[src/rtl/piso_shift_tx_pkg.sv]
// Shared definitions for the serial word transmitter and any matching receiver:
// FSM state encodings and counter-width helpers.
package piso_shift_tx_pkg;

  localparam logic [0:0] ST_IDLE  = 1'b0;
  localparam logic [0:0] ST_SHIFT = 1'b1;

  // Ceiling log2; returns 0 for value <= 1.
  function automatic int clog2_f(input int value);
    int result;
    result = 32'sd0;
    for (int v = value - 32'sd1; v > 32'sd0; v = v >>> 1) begin
      result = result + 32'sd1;
    end
    return result;
  endfunction

  // Counter width that never collapses to zero bits.
  function automatic int cnt_width_f(input int value);
    int w;
    w = clog2_f(value);
    return (w < 32'sd1) ? 32'sd1 : w;
  endfunction

endpackage

[src/rtl/bit_rate_div.sv]
// DIV-cycle enable generator: counts 0..DIV-1 while not cleared and flags the last count.
module bit_rate_div
  import piso_shift_tx_pkg::*;
#(
  parameter int DIV = 4
) (
  input  logic clk,
  input  logic rst,
  input  logic clear,
  output logic tick
);

  localparam int CW = cnt_width_f(DIV);
  localparam logic [CW-1:0] LAST = CW'(DIV - 32'sd1);

  logic [CW-1:0] cnt_r;

  // Divider counter, wrapping at DIV-1 and held at zero while cleared.
  always_ff @(posedge clk) begin
    if (rst || clear) begin
      cnt_r <= '0;
    end else if (cnt_r == LAST) begin
      cnt_r <= '0;
    end else begin
      cnt_r <= cnt_r + 1'b1;
    end
  end

  assign tick = (cnt_r == LAST);

endmodule

[src/rtl/piso_shift_tx.sv]
// Parallel-in/serial-out word transmitter: loads DIN on START and shifts it out on Q,
// holding each bit for DIV clocks, with BUSY over the frame and a one-cycle DONE after it.
module piso_shift_tx
  import piso_shift_tx_pkg::*;
#(
  parameter int WIDTH     = 8,
  parameter int DIV       = 4,
  parameter bit MSB_FIRST = 1'b1
) (
  input  logic             CLK,
  input  logic             RST,
  input  logic             START,
  input  logic [WIDTH-1:0] DIN,
  output logic             Q,
  output logic             Qn,
  output logic             BUSY,
  output logic             DONE
);

  localparam int BW = clog2_f(WIDTH);
  localparam logic [BW-1:0] LAST_BIT = BW'(WIDTH - 32'sd1);

  logic [0:0]       state_r;
  logic [WIDTH-1:0] shift_r;
  logic [BW-1:0]    bit_cnt_r;
  logic             q_r;
  logic             busy_r;
  logic             done_r;

  logic             tick_s;
  logic             div_clear_s;
  logic [WIDTH-1:0] shift_next_s;
  logic             next_bit_s;
  logic             load_bit_s;

  // Divider only runs while shifting, so every frame starts with a fresh bit period.
  always_comb begin
    div_clear_s = (state_r != ST_SHIFT);
  end

  bit_rate_div #(
    .DIV (DIV)
  ) u_bit_rate_div (
    .clk   (CLK),
    .rst   (RST),
    .clear (div_clear_s),
    .tick  (tick_s)
  );

  // Shift direction and the bit that lands on Q after a load or a shift.
  always_comb begin
    shift_next_s = '0;
    next_bit_s   = 1'b0;
    load_bit_s   = 1'b0;
    if (MSB_FIRST) begin
      shift_next_s = {shift_r[WIDTH-2:0], 1'b0};
      next_bit_s   = shift_r[WIDTH-2];
      load_bit_s   = DIN[WIDTH-1];
    end else begin
      shift_next_s = {1'b0, shift_r[WIDTH-1:1]};
      next_bit_s   = shift_r[1];
      load_bit_s   = DIN[0];
    end
  end

  // Frame FSM: load in IDLE, shift on each divider tick, finish after the last bit.
  always_ff @(posedge CLK) begin
    if (RST) begin
      state_r   <= ST_IDLE;
      shift_r   <= '0;
      bit_cnt_r <= '0;
      q_r       <= 1'b0;
      busy_r    <= 1'b0;
      done_r    <= 1'b0;
    end else begin
      case (state_r)
        ST_IDLE: begin
          done_r <= 1'b0;
          if (START) begin
            state_r   <= ST_SHIFT;
            shift_r   <= DIN;
            bit_cnt_r <= '0;
            q_r       <= load_bit_s;
            busy_r    <= 1'b1;
          end else begin
            q_r    <= 1'b0;
            busy_r <= 1'b0;
          end
        end
        ST_SHIFT: begin
          done_r <= 1'b0;
          if (tick_s) begin
            if (bit_cnt_r == LAST_BIT) begin
              state_r   <= ST_IDLE;
              shift_r   <= '0;
              bit_cnt_r <= '0;
              q_r       <= 1'b0;
              busy_r    <= 1'b0;
              done_r    <= 1'b1;
            end else begin
              shift_r   <= shift_next_s;
              bit_cnt_r <= bit_cnt_r + 1'b1;
              q_r       <= next_bit_s;
            end
          end else begin
            q_r <= q_r;
          end
        end
        default: begin
          state_r   <= ST_IDLE;
          shift_r   <= '0;
          bit_cnt_r <= '0;
          q_r       <= 1'b0;
          busy_r    <= 1'b0;
          done_r    <= 1'b0;
        end
      endcase
    end
  end

  assign Q    = q_r;
  assign Qn   = ~q_r;
  assign BUSY = busy_r;
  assign DONE = done_r;

endmodule

[config.mk]
export PLATFORM = asap7
export DESIGN_NAME = piso_shift_tx
export DESIGN_NICKNAME = d
export VERILOG_FILES = /design/src/rtl/piso_shift_tx_pkg.sv /design/src/rtl/bit_rate_div.sv /design/src/rtl/piso_shift_tx.sv
export SDC_FILE = /design/constraint.sdc
export NUM_CORES = 1
export LEC_CHECK = 0
export ABC_AREA = 1
export BUFFER_PORTS_ARGS = -buffer_cell BUFx3_ASAP7_75t_R
export CORE_MARGIN = 2
export CORE_UTILIZATION = 25
export CORNER = BC
export DETAILED_ROUTE_END_ITERATION = 16
export SLEW_MARGIN = 15
export SYNTH_ARGS = -nofsm -noshare
export SYNTH_HDL_FRONTEND = slang
export SYNTH_SLANG_ARGS = --single-unit
export TNS_END_PERCENT = 100
[constraint.sdc]
# times in ps, capacitances in fF
create_clock -name CLK -period 307 [get_ports CLK]
set_input_delay 30.7 -clock CLK [delete_from_list [all_inputs] [get_ports CLK]]
set_output_delay 30.7 -clock CLK [all_outputs]
set_load 0.5 [all_outputs]
Yosys cells after proc, flatten, opt, wreduce, memory -nomap -nowiden

Index checks and enable logic that the tools add are counted.

Register bits after elaboration: 16
Output and inout bits: 4
Word-level logic and storage cells: 42

Add/subtract/negate cells: 2
Equal/unequal tests: 5
Muxes and demuxes: 22
Bitwise gates (word level): 2
Reductions and logical operators: 4

Operator list:

| operator                                                                 | count |
|---|---|
| 7-bit two-way mux                                                        | 3 |
| 7-bit case mux with 2 select lines                                       | 1 |
| 1-bit two-way mux                                                        | 10 |
| 3-bit two-way mux                                                        | 3 |
| 1-bit case mux with 2 select lines                                       | 4 |
| 3-bit case mux with 2 select lines                                       | 1 |
| 2-bit by 1-bit inequality test with 1-bit output (second input constant) | 2 |
| 2-bit AND reduction                                                      | 2 |
| 3-bit by 1-bit adder with 3-bit output (second input constant)           | 1 |
| 3-bit equality test (second input constant)                              | 1 |
| 2-bit by 1-bit adder with 2-bit output (second input constant)           | 1 |
| 2-bit equality test (second input constant)                              | 1 |
| 2-bit inequality test (second input constant)                            | 1 |
| 1-bit inverter                                                           | 2 |
| 2-bit OR reduction                                                       | 1 |
| 1-bit logical OR                                                         | 1 |

Depth between registers and ports, before layout

Gate-level depths: netlist of run 1.

Depth after elaboration: 4
Gate-level depth with buffers: 6
Gate-level depth less buffers: 6

Modules after synthesis

A second synthesis of run 1 with hierarchy kept.

Cells, all modules: 95
Area total of the unflattened synthesis: 12.131 um^2

By module, submodules not included:

| module        | times used | cells each | area each (um^2) | sequential area each (um^2) |
|---|---|---|---|---|
| piso_shift_tx | 1          | 86         | 10.877           | 4.082 |
| bit_rate_div  | 1          | 9          | 1.254            | 0.583 |

Worst setup path after synthesis of run 1

OpenSTA, ideal clock, no wires.

Kind: reg-to-reg
From: register state_r
To: register shift_r[1]
Setup time: 15.4 ps
Arrival time: 141.5 ps
Required time: 291.6 ps
Path slack: 150.1 ps
Cell stages (with the launch flop): 6
Path buffers: 0
Period minus slack after synthesis: 156.9 ps
Cell sequence: DFFHQNx1 NAND2x2 OAI21x1 INVx5 NOR2x1 NOR2x1

Cells in the longest elaborated chain, start to end: 3
Elaborated cells between the ends (all ways): 5

RTL lines:

| item                            | RTL line             | text |
|---|---|---|
| from (decl)                     | piso_shift_tx.sv:23  | `logic [0:0] state_r;` |
| from (signal assigned)          | piso_shift_tx.sv:69  | `state_r <= ST_IDLE;` |
| from (signal assigned)          | piso_shift_tx.sv:80  | `state_r <= ST_SHIFT;` |
| from (signal assigned)          | piso_shift_tx.sv:94  | `state_r <= ST_IDLE;` |
| 1-bit inverter                  | -                    |  |
| 2-bit inequality test (no line) | -                    |  |
| 2-bit AND reduction (no line)   | -                    |  |
| to (signal assigned)            | piso_shift_tx.sv:101 | `shift_r <= shift_next_s;` |
| to (decl)                       | piso_shift_tx.sv:24  | `logic [WIDTH-1:0] shift_r;` |

Parallel ways exist; a longest one is shown, timed or not.
A chain may end at the register's enable or synchronous reset.

Worst setup path after layout of run 1

From: register state_r
To: register shift_r[2]

The elaborated chain is that of the path after synthesis.

==> results_dict.tcl, run 1 <==
set metrics [dict create \
    hold_viol_final 0 \
    hold_path_class "in -> reg" \
    swShare 0.312 \
    setup_viol 0 \
    cts_tree "built" \
    area.growth.synth_to_final_pct 20.9 \
    finalWirelength_um 217 \
    clockPowerShare 0.269 \
    cellLeakagePower_nw 8.66 \
    status "complete, no violations" \
    critPathKind "reg -> reg" \
    std_cell_rows 26 \
    synth-xor-area-share 0.0121 \
    power_frac_seq 0.506 \
    grt_start_max_net_pins 13 \
    synth_top_area_cell "DFFHQNx1" \
    diodes 0 \
    initial_core_util 0.262 \
    vias 859 \
    crit_path_end_kind "flip-flop" \
    ir_drop_mv 1.72 \
    synth_top_area_share 0.351 \
    placed_area_sq_um 15.7 \
    yosysSeqAreaShare 0.351 \
    r2r_slack_ps 98 \
    netlist_area_sq_um 13.3 \
    power_frac_comb 0.225 \
    drive_gt1_frac 0.220 \
    intPower_uw 121 \
    fill_cells 237 \
    synthTopCellsByCount "17 x NAND2x1, 17 x NOR2x1, 16 x DFFHQNx1, 16 x OAI21x1, 15 x INVx1" \
    ys.flop_type "DFFHQNx1" \
    io_pins 15 \
    first_pass_iters 2 \
    avgRoutedWirePerCell_um 1.24 \
    grt-ovfl-total 0 \
    clock_path_buffers 2 \
    cp-start-kind "flip-flop" \
    rsz0062_at_grt "false" \
    netSwitchingPower_uw 54.9 \
    remaining_drc_errors 0 \
    ant_nets 0 \
    final_core_util 0.317 \
    synth_fa_ha_area_frac 0 \
    root_buffer "BUFx2" \
    cts_buffers 3 \
    synth_comb_area_leader "simple AND/OR/NAND/NOR gates" \
    grt_first_pass_wirelength_um 368 \
    synthCells 108 \
    cellPowerDensity_nw_per_um2 10900 \
    power_uw 176 \
    cts_max_level 1 \
    multi_input_area_sq_um 7.46 \
    cts-resized-gates 0 \
    finalInstanceArea_sq_um 16.1 \
    fin_crit_sh 0.682 \
    critPathArrivalTime_ps 235 \
    drtIter0Drc 6 \
    die_h_um 11.3 \
    synthesis.nets 119 \
    place_hpwl_um 180 \
    post-cts-setup-buffers 0 \
    grt_pass1_vias 835 \
    grtUsageTotal 0.0225 \
    regArea_sq_um 4.67 \
    critical_path_required_ps 333 \
    die_area_sq_um 128 \
    clock_skew_ps 2.05 \
    period_needed_ps 209 \
    synth_cell_types 19 \
    gp_congestion 0.497 \
    synth_warnings 1 \
    io_buffers 14 \
    critPathMaxFanout 12 \
    nets 135 \
    routed_via_density 4.91 \
    finalMaxSlewViolations 0 \
    relSlewSlack 0.677 \
    fp.coreArea_sq_um 50.8 \
    fin_hold_ws_ps 8.85 \
    cts_hold_buffers 0 \
    max_freq_mhz 4780 \
    synth-compound-area-share 0.240 \
    maxCapViolCount 0 \
    synthSimpleGateAreaFrac 0.309 \
    tightestPinTransition_ps 103 \
    ys_top_cells_by_area "DFFHQNx1 35%, OAI21x1 14%, NAND2x1 11%" \
    fin_setup_tns_ps 0 \
    fp.dieW_um 11.3 \
    cts.sinks 16 \
    clk_latency_ps 33 \
    clk_pin_slew_ps 22 \
    ys_ff_latch 16 \
    syn_area_per_cell_sq_um 0.123 \
    async_flop_share 0 \
]
-- cell families (layout without fill, tap and decap cells) --
group / Yosys count / in the layout
AOI/OAI and AO/OA: 27 / 27
buffers and inverters: 21 / 36
and+or+nand+nor: 43 / 43
DFF: 16 / 16
xor gates and xnor gates: 1 / 1
-- registers in the layout (all words and copies together) (netlist names) --
register / count
shift_r: 7
DONE: 1
u_bit_rate_div.cnt_r: 2
BUSY: 1
bit_cnt_r: 3
Q: 1
state_r: 1
-- critical path: stages, from the launching register on --
cell      delay, ps
DFFHQNx1         78
NAND2x2          41
OAI21x1          38
INVx5            18
NOR2x1           13
NOR2x1            8
-- final cells by class --
cell class	instances	area share
tap	52	0.0943
multi-input combinational	71	0.464
sequential	16	0.290
clock buffer	4	0.0209
inverter	18	0.0544
timing repair buffer	14	0.0762
-- metrics by stage --
| stage | cells | setup WS [ps] |
|---|---|---|
| 6_report | 175 | 97.6 |
| 2_1_floorplan | 108 | 150 |
| 3_3_place_gp | 171 | 98.4 |
| 5_1_grt | 175 | 88.8 |
| 4_1_cts | 175 | 97.9 |
| 3_5_place_dp | 171 | 95.8 |
-- cells in the final DEF, fill, tap and decap left out --
master	Yosys	final
BUFx3	0	14
NAND3x1	3	3
DFFHQNx1	16	16
XNOR2x2	1	1
AOI21x1	9	9
OR2x2	2	2
AND3x1	1	1
BUFx2	2	3
BUFx4f	0	1
NAND2x1	17	17
INVx1	15	15
NOR3x1	1	1
AND2x2	1	1
OA21x2	1	1
INVx2	2	2
NOR2x1	17	17
INVx5	1	1
AOI211x1	1	1
NAND2x2	1	1
OAI21x1	16	16
-- final timing paths --
path / depth (start not counted) / start / to
hold / removal: 2 / RST / u_bit_rate_div.cnt_r[1]$_SDFF_PP0_
hold reg to reg: 3 / BUSY$_SDFFE_PP0P_ / BUSY$_SDFFE_PP0P_
setup / recovery: 5 / state_r$_SDFF_PP0_ / shift_r[2]$_SDFFE_PP0P_
setup reg to reg: 5 / state_r$_SDFF_PP0_ / shift_r[2]$_SDFFE_PP0P_
-- layer usage --
metal | global-route usage | wire length (um)
M7 | 0 | 0
M6 | 0 | 0
M5 | 0.00693 | 5
M4 | 0.0167 | 25
M3 | 0.0364 | 89
M2 | 0.0510 | 97
-- power groups by stage --
stage	Sequential [mW]	Combinational, mW	Clock [mW]
2_1_floorplan	0.0900	0.0341	0
3_3_place_gp	0.0921	0.0399	0
3_5_place_dp	0.0922	0.0399	0
4_1_cts	0.0892	0.0400	0.0483
5_1_grt	0.0895	0.0418	0.0513
6_report	0.0891	0.0395	0.0473
Power figures use the tool's default switching activity.
==> inputs of run 2 (changes only) <==
==> constraint.sdc (replaced) <==
# times in ps, capacitances in fF
create_clock -name CLK -period 185 [get_ports CLK]
set_input_delay 18.5 -clock CLK [delete_from_list [all_inputs] [get_ports CLK]]
set_output_delay 18.5 -clock CLK [all_outputs]
set_load 0.5 [all_outputs]
==> results_dict.tcl, run 2 (synthesized netlist as in run 1, its figures left out) <==
set metrics [dict create \
    status "complete, no violations" \
    ir_drop_mv 4.25 \
    fp.dieW_um 11.3 \
    multi_input_area_sq_um 7.46 \
    cts_max_level 1 \
    swShare 0.314 \
    critical_path_required_ps 210 \
    ant_nets 0 \
    avgRoutedWirePerCell_um 1.27 \
    wl_m3_um 102 \
    place_hpwl_um 191 \
    setup_viol 0 \
    path_buf_inv 2 \
    fp.coreArea_sq_um 50.8 \
    period_needed_ps 163 \
    power_frac_comb 0.243 \
    hold_path_class "in -> reg" \
    root_buffer "BUFx2" \
    diodes 0 \
    io_buffers 14 \
    intPower_uw 202 \
    largest_reg_flops 7 \
    critPathArrivalTime_ps 189 \
    clk_latency_ps 33 \
    post-cts-setup-buffers 0 \
    dp_slack_ps 17.1 \
    vias 866 \
    grtUsageTotal 0.0241 \
    crit_path_end_kind "flip-flop" \
    std_cell_rows 26 \
    drtIter0Drc 1 \
    regArea_sq_um 4.67 \
    wl_m4_um 23 \
    path_delay_family "buffers and inverters" \
    hold_viol_final 0 \
    fill_cells 236 \
    clock_path_buffers 2 \
    critPathKind "reg -> reg" \
    grt_first_pass_wirelength_um 396 \
    top_regs "shift_r: 7 flops, bit_cnt_r: 3 flops, u_bit_rate_div.cnt_r: 2 flops" \
    remaining_drc_errors 0 \
    grt_pass1_vias 880 \
    layout_setup_ws_ps 22.0 \
    cpPeakStageDelay_ps 46 \
    area.growth.synth_to_final_pct 23.2 \
    relSlewSlack 0.777 \
    die_h_um 11.3 \
    io_pins 15 \
    rsz0062_at_grt "false" \
    maxCapViolCount 0 \
    finalWirelength_um 227 \
    grt_start_max_net_pins 12 \
    cts.sinks 16 \
    critPathMaxFanout 11 \
    fin_setup_tns_ps 0 \
    routed_via_density 4.84 \
    nets 139 \
    final_core_util 0.323 \
    gp_congestion 0.495 \
    cellLeakagePower_nw 8.86 \
    crit_chain "BUFx3 > INVx2 > NAND2x1 > OR2x2 > AOI21x1" \
    cts_tree "built" \
    top_register "shift_r" \
    cellPowerDensity_nw_per_um2 18000 \
    cts_buffers 3 \
    tightestPinTransition_ps 71.2 \
    crit_path_top_delay_cell "DFFHQNx1" \
    clockPowerShare 0.269 \
    drive_gt1_frac 0.244 \
    power_frac_seq 0.488 \
    first_pass_iters 2 \
    cp-start-kind "flip-flop" \
    finalMaxSlewViolations 0 \
    fin_crit_sh 0.881 \
    clock_skew_ps 2.09 \
    initial_core_util 0.262 \
    wl_m2_um 98 \
    r2r_slack_ps 22 \
    power_uw 295 \
    clk_pin_slew_ps 22 \
    cts-resized-gates 0 \
    netSwitchingPower_uw 92.7 \
    final_cell_mix "17 x NAND2x1, 17 x NOR2x1, 16 x DFFHQNx1, 16 x OAI21x1" \
    grt-ovfl-total 0 \
    die_area_sq_um 128 \
    max_freq_mhz 6130 \
]
[run 2: changes by cell type in the layout (fill, tap and decap cells not counted)]
cell	before	now
BUFx2	3	6
BUFx3	14	15
[run 2: cell type report]
class,count,share of cell area
Multi-Input combinational cell,71,0.456
Sequential cell,16,0.285
Timing Repair Buffer,18,0.0934
Tap cell,52,0.0925
Inverter,18,0.0534
Clock buffer,4,0.0205
[run 2: worst reg2reg max path, delay by kind of cell, from the launching register on]
family                 cells  stage delay [ps]
AND/OR/NAND/NOR            2               50
flip-flops                 1               46
buffers and inverters      2               52
AO/OA/AOI/OAI              1                8
[run 2: what timing repair did]
action                                 CTS  global route
setup endpoints to repair                0             0
endpoints found under the hold margin    6             0
hold buffers                             3             0
[run 2: worst paths after layout]
| path | startpoint | endpoint | cells past startpoint |
|---|---|---|---|
| max | state_r$_SDFF_PP0_ | bit_cnt_r[1]$_SDFFE_PP0P_ | 5 |
| min | DIN[1] | shift_r[1]$_SDFFE_PP0P_ | 5 |
| max reg2reg | state_r$_SDFF_PP0_ | bit_cnt_r[1]$_SDFFE_PP0P_ | 5 |
| min reg2reg | BUSY$_SDFFE_PP0P_ | BUSY$_SDFFE_PP0P_ | 3 |
[run 2: per-stage QoR]
stage,instance area [sq um],hold slack [ps],instances
6_report,16.4,6.48,179
5_1_grt,16.4,6.64,179
4_1_cts,16.4,6.29,179
3_5_place_dp,15.8,34.0,172
3_3_place_gp,15.8,33.3,172
2_1_floorplan,13.3,22.8,108
[run 2: per-layer routing]
metal / global-route usage / part of all wire / vias to the layer above
M1: - / - / 373
M2: 0.0519 / 0.43 / 459
M3: 0.0449 / 0.45 / 29
M4: 0.0180 / 0.10 / 5
M5: 0.00264 / 0.013 / 0
M6: 0 / 0 / 0
M7: 0 / 0 / -
[run 2: power by group through the flow]
stage	registers, mW	clock network (mW)	logic (mW)
final	0.144	0.0793	0.0717
after global routing	0.145	0.0843	0.0762
after CTS	0.144	0.0818	0.0729
after detailed placement	0.149	0	0.0711
after global placement	0.149	0	0.0708
after floorplan	0.149	0	0.0566
==> inputs of run 3 (changes only) <==
--- a/config.mk
+++ b/config.mk
@@ -11,8 +11,9 @@
 export CORE_UTILIZATION = 25
 export CORNER = BC
 export DETAILED_ROUTE_END_ITERATION = 16
+export MAX_ROUTING_LAYER = M5
 export SLEW_MARGIN = 15
 export SYNTH_ARGS = -nofsm -noshare
 export SYNTH_HDL_FRONTEND = slang
 export SYNTH_SLANG_ARGS = --single-unit
-export TNS_END_PERCENT = 100
+export TNS_END_PERCENT = 5
==> constraint.sdc (replaced) <==
# times in ps, capacitances in fF
create_clock -name CLK -period 185 [get_ports CLK]
set_input_delay 9.25 -clock CLK [delete_from_list [all_inputs] [get_ports CLK]]
set_output_delay 9.25 -clock CLK [all_outputs]
set_load 0.5 [all_outputs]
==> results_dict.tcl, run 3 (synthesized netlist as in run 1, its figures left out) <==
set metrics [dict create \
    crit_path_end_kind "flip-flop" \
    path_delay_family "buffers and inverters" \
    largest_reg_flops 7 \
    first_pass_iters 2 \
    grt_first_pass_wirelength_um 425 \
    critPathLaunch "state_r$_SDFF_PP0_" \
    drtIter0Drc 33 \
    intPower_uw 206 \
    cts_buffers 3 \
    hold_path_class "in -> reg" \
    r2r_cells 5 \
    nets 148 \
    maxCapViolCount 0 \
    grt-ovfl-total 0 \
    clock_path_buffers 2 \
    area.growth.synth_to_final_pct 28.2 \
    setup_viol 0 \
    final_cells 188 \
    status "complete, no violations" \
    clk_pin_slew_ps 23 \
    placed_area_sq_um 15.8 \
    fp.dieW_um 11.3 \
    setup.worst_path.end "bit_cnt_r[1]$_SDFFE_PP0P_" \
    critPathKind "reg -> reg" \
    finalWirelength_um 239 \
    ir_drop_mv 2.85 \
    regArea_sq_um 4.67 \
    root_buffer "BUFx2" \
    multi_input_area_sq_um 7.46 \
    path_buf_inv 2 \
    reg2reg_to "bit_cnt_r[1]$_SDFFE_PP0P_" \
    place_hpwl_um 192 \
    avgRoutedWirePerCell_um 1.27 \
    gp_congestion 0.529 \
    max_freq_mhz 6030 \
    ant_nets 0 \
    period_needed_ps 166 \
    fin_crit_sh 0.897 \
    netSwitchingPower_uw 95.2 \
    final_cell_mix "17 x NAND2x1, 17 x NOR2x1, 16 x DFFHQNx1, 16 x OAI21x1" \
    grt_pass1_vias 932 \
    reg2reg_from "state_r$_SDFF_PP0_" \
    remaining_drc_errors 0 \
    clockPowerShare 0.268 \
    top_register "shift_r" \
    top_regs "shift_r: 7 flops, bit_cnt_r: 3 flops, u_bit_rate_div.cnt_r: 2 flops" \
    cts.sinks 16 \
    swShare 0.317 \
    crit_chain "BUFx3 > INVx2 > NAND2x1 > OR2x2 > AOI21x1" \
    vias 887 \
    grtUsageTotal 0.0335 \
    cellPowerDensity_nw_per_um2 17600 \
    drive_gt1_frac 0.294 \
    die_h_um 11.3 \
    critPathMaxFanout 11 \
    diodes 0 \
    cts_tree "built" \
    clock_skew_ps 2.84 \
    critPathArrivalTime_ps 192 \
    critical_path_required_ps 211 \
    routed_via_density 4.72 \
    placedCellCount 172 \
    fp.coreArea_sq_um 50.8 \
    grt_start_max_net_pins 12 \
    fin_setup_tns_ps 0 \
    rsz0062_at_grt "false" \
    cp-start-kind "flip-flop" \
    power_frac_comb 0.253 \
    cpPeakStageDelay_ps 47 \
    io_buffers 14 \
    finalMaxSlewViolations 0 \
    power_uw 301 \
    io_pins 15 \
    path_depth 5 \
    clk_latency_ps 33 \
    hold_viol_final 0 \
    r2r_slack_ps 19 \
    power_frac_seq 0.479 \
    cts_max_level 1 \
    finalInstanceArea_sq_um 17.0 \
    crit_path_top_delay_cell "DFFHQNx1" \
    fill_cells 252 \
    die_area_sq_um 128 \
    cellLeakagePower_nw 9.26 \
    std_cell_rows 26 \
    relSlewSlack 0.776 \
    initial_core_util 0.262 \
    tightestPinTransition_ps 71.5 \
]
## run 3: power by group through the flow
stage / Combinational, mW / Sequential [mW] / Clock [mW]
after floorplan: 0.0566 / 0.149 / 0
after global placement: 0.0708 / 0.149 / 0
after detailed placement: 0.0711 / 0.149 / 0
after CTS: 0.0772 / 0.144 / 0.0812
after global routing: 0.0812 / 0.145 / 0.0843
final: 0.0762 / 0.144 / 0.0805
## run 3: through the flow
stage          hold slack (ps)  worst slack [ps]   util
2_1_floorplan             13.6              28.1      -
3_3_place_gp              24.3              20.5  0.312
3_5_place_dp              24.7              16.9  0.312
4_1_cts                   1.09              20.9  0.336
5_1_grt                   1.14              14.4  0.336
6_report                 0.278              19.1  0.336
## run 3: cell type report
type	count	area share
Tap cell	52	0.0890
Clock buffer	4	0.0197
Inverter	18	0.0513
Sequential cell	16	0.274
Timing Repair Buffer	27	0.128
Multi-Input combinational cell	71	0.438
## run 3: tightest hold or removal path: stages
cell	delay [ps]
BUFx2	11
BUFx3	12
AOI21x1	8
AOI21x1	7
## run 3: how the worst min path moves through the flow
stage / startpoint / end / slack [ps] / depth (start not counted)
2_1_floorplan: DIN[7] / Q$_SDFFE_PP0P_ / 14 / 2
3_3_place_gp: RST / BUSY$_SDFFE_PP0P_ / 24 / 2
3_5_place_dp: RST / BUSY$_SDFFE_PP0P_ / 25 / 2
4_1_cts: DIN[7] / Q$_SDFFE_PP0P_ / 1 / 4
5_1_grt: DIN[7] / Q$_SDFFE_PP0P_ / 1 / 4
6_report: DIN[7] / Q$_SDFFE_PP0P_ / 0.3 / 4
## run 3: timing repair
action | in CTS | in global routing
hold buffers | 12 | 0
hold endpoints to repair | 13 | 0
gates resized for setup | 0 | 0
setup buffers | 0 | 0
## run 3: per-layer routing
layer,wire length (um),vias up,GRT usage
M7,0,-,-
M6,0,0,-
M5,3,0,0.00297
M4,18,5,0.0151
M3,107,31,0.0471
M2,110,460,0.0597
M1,-,391,-
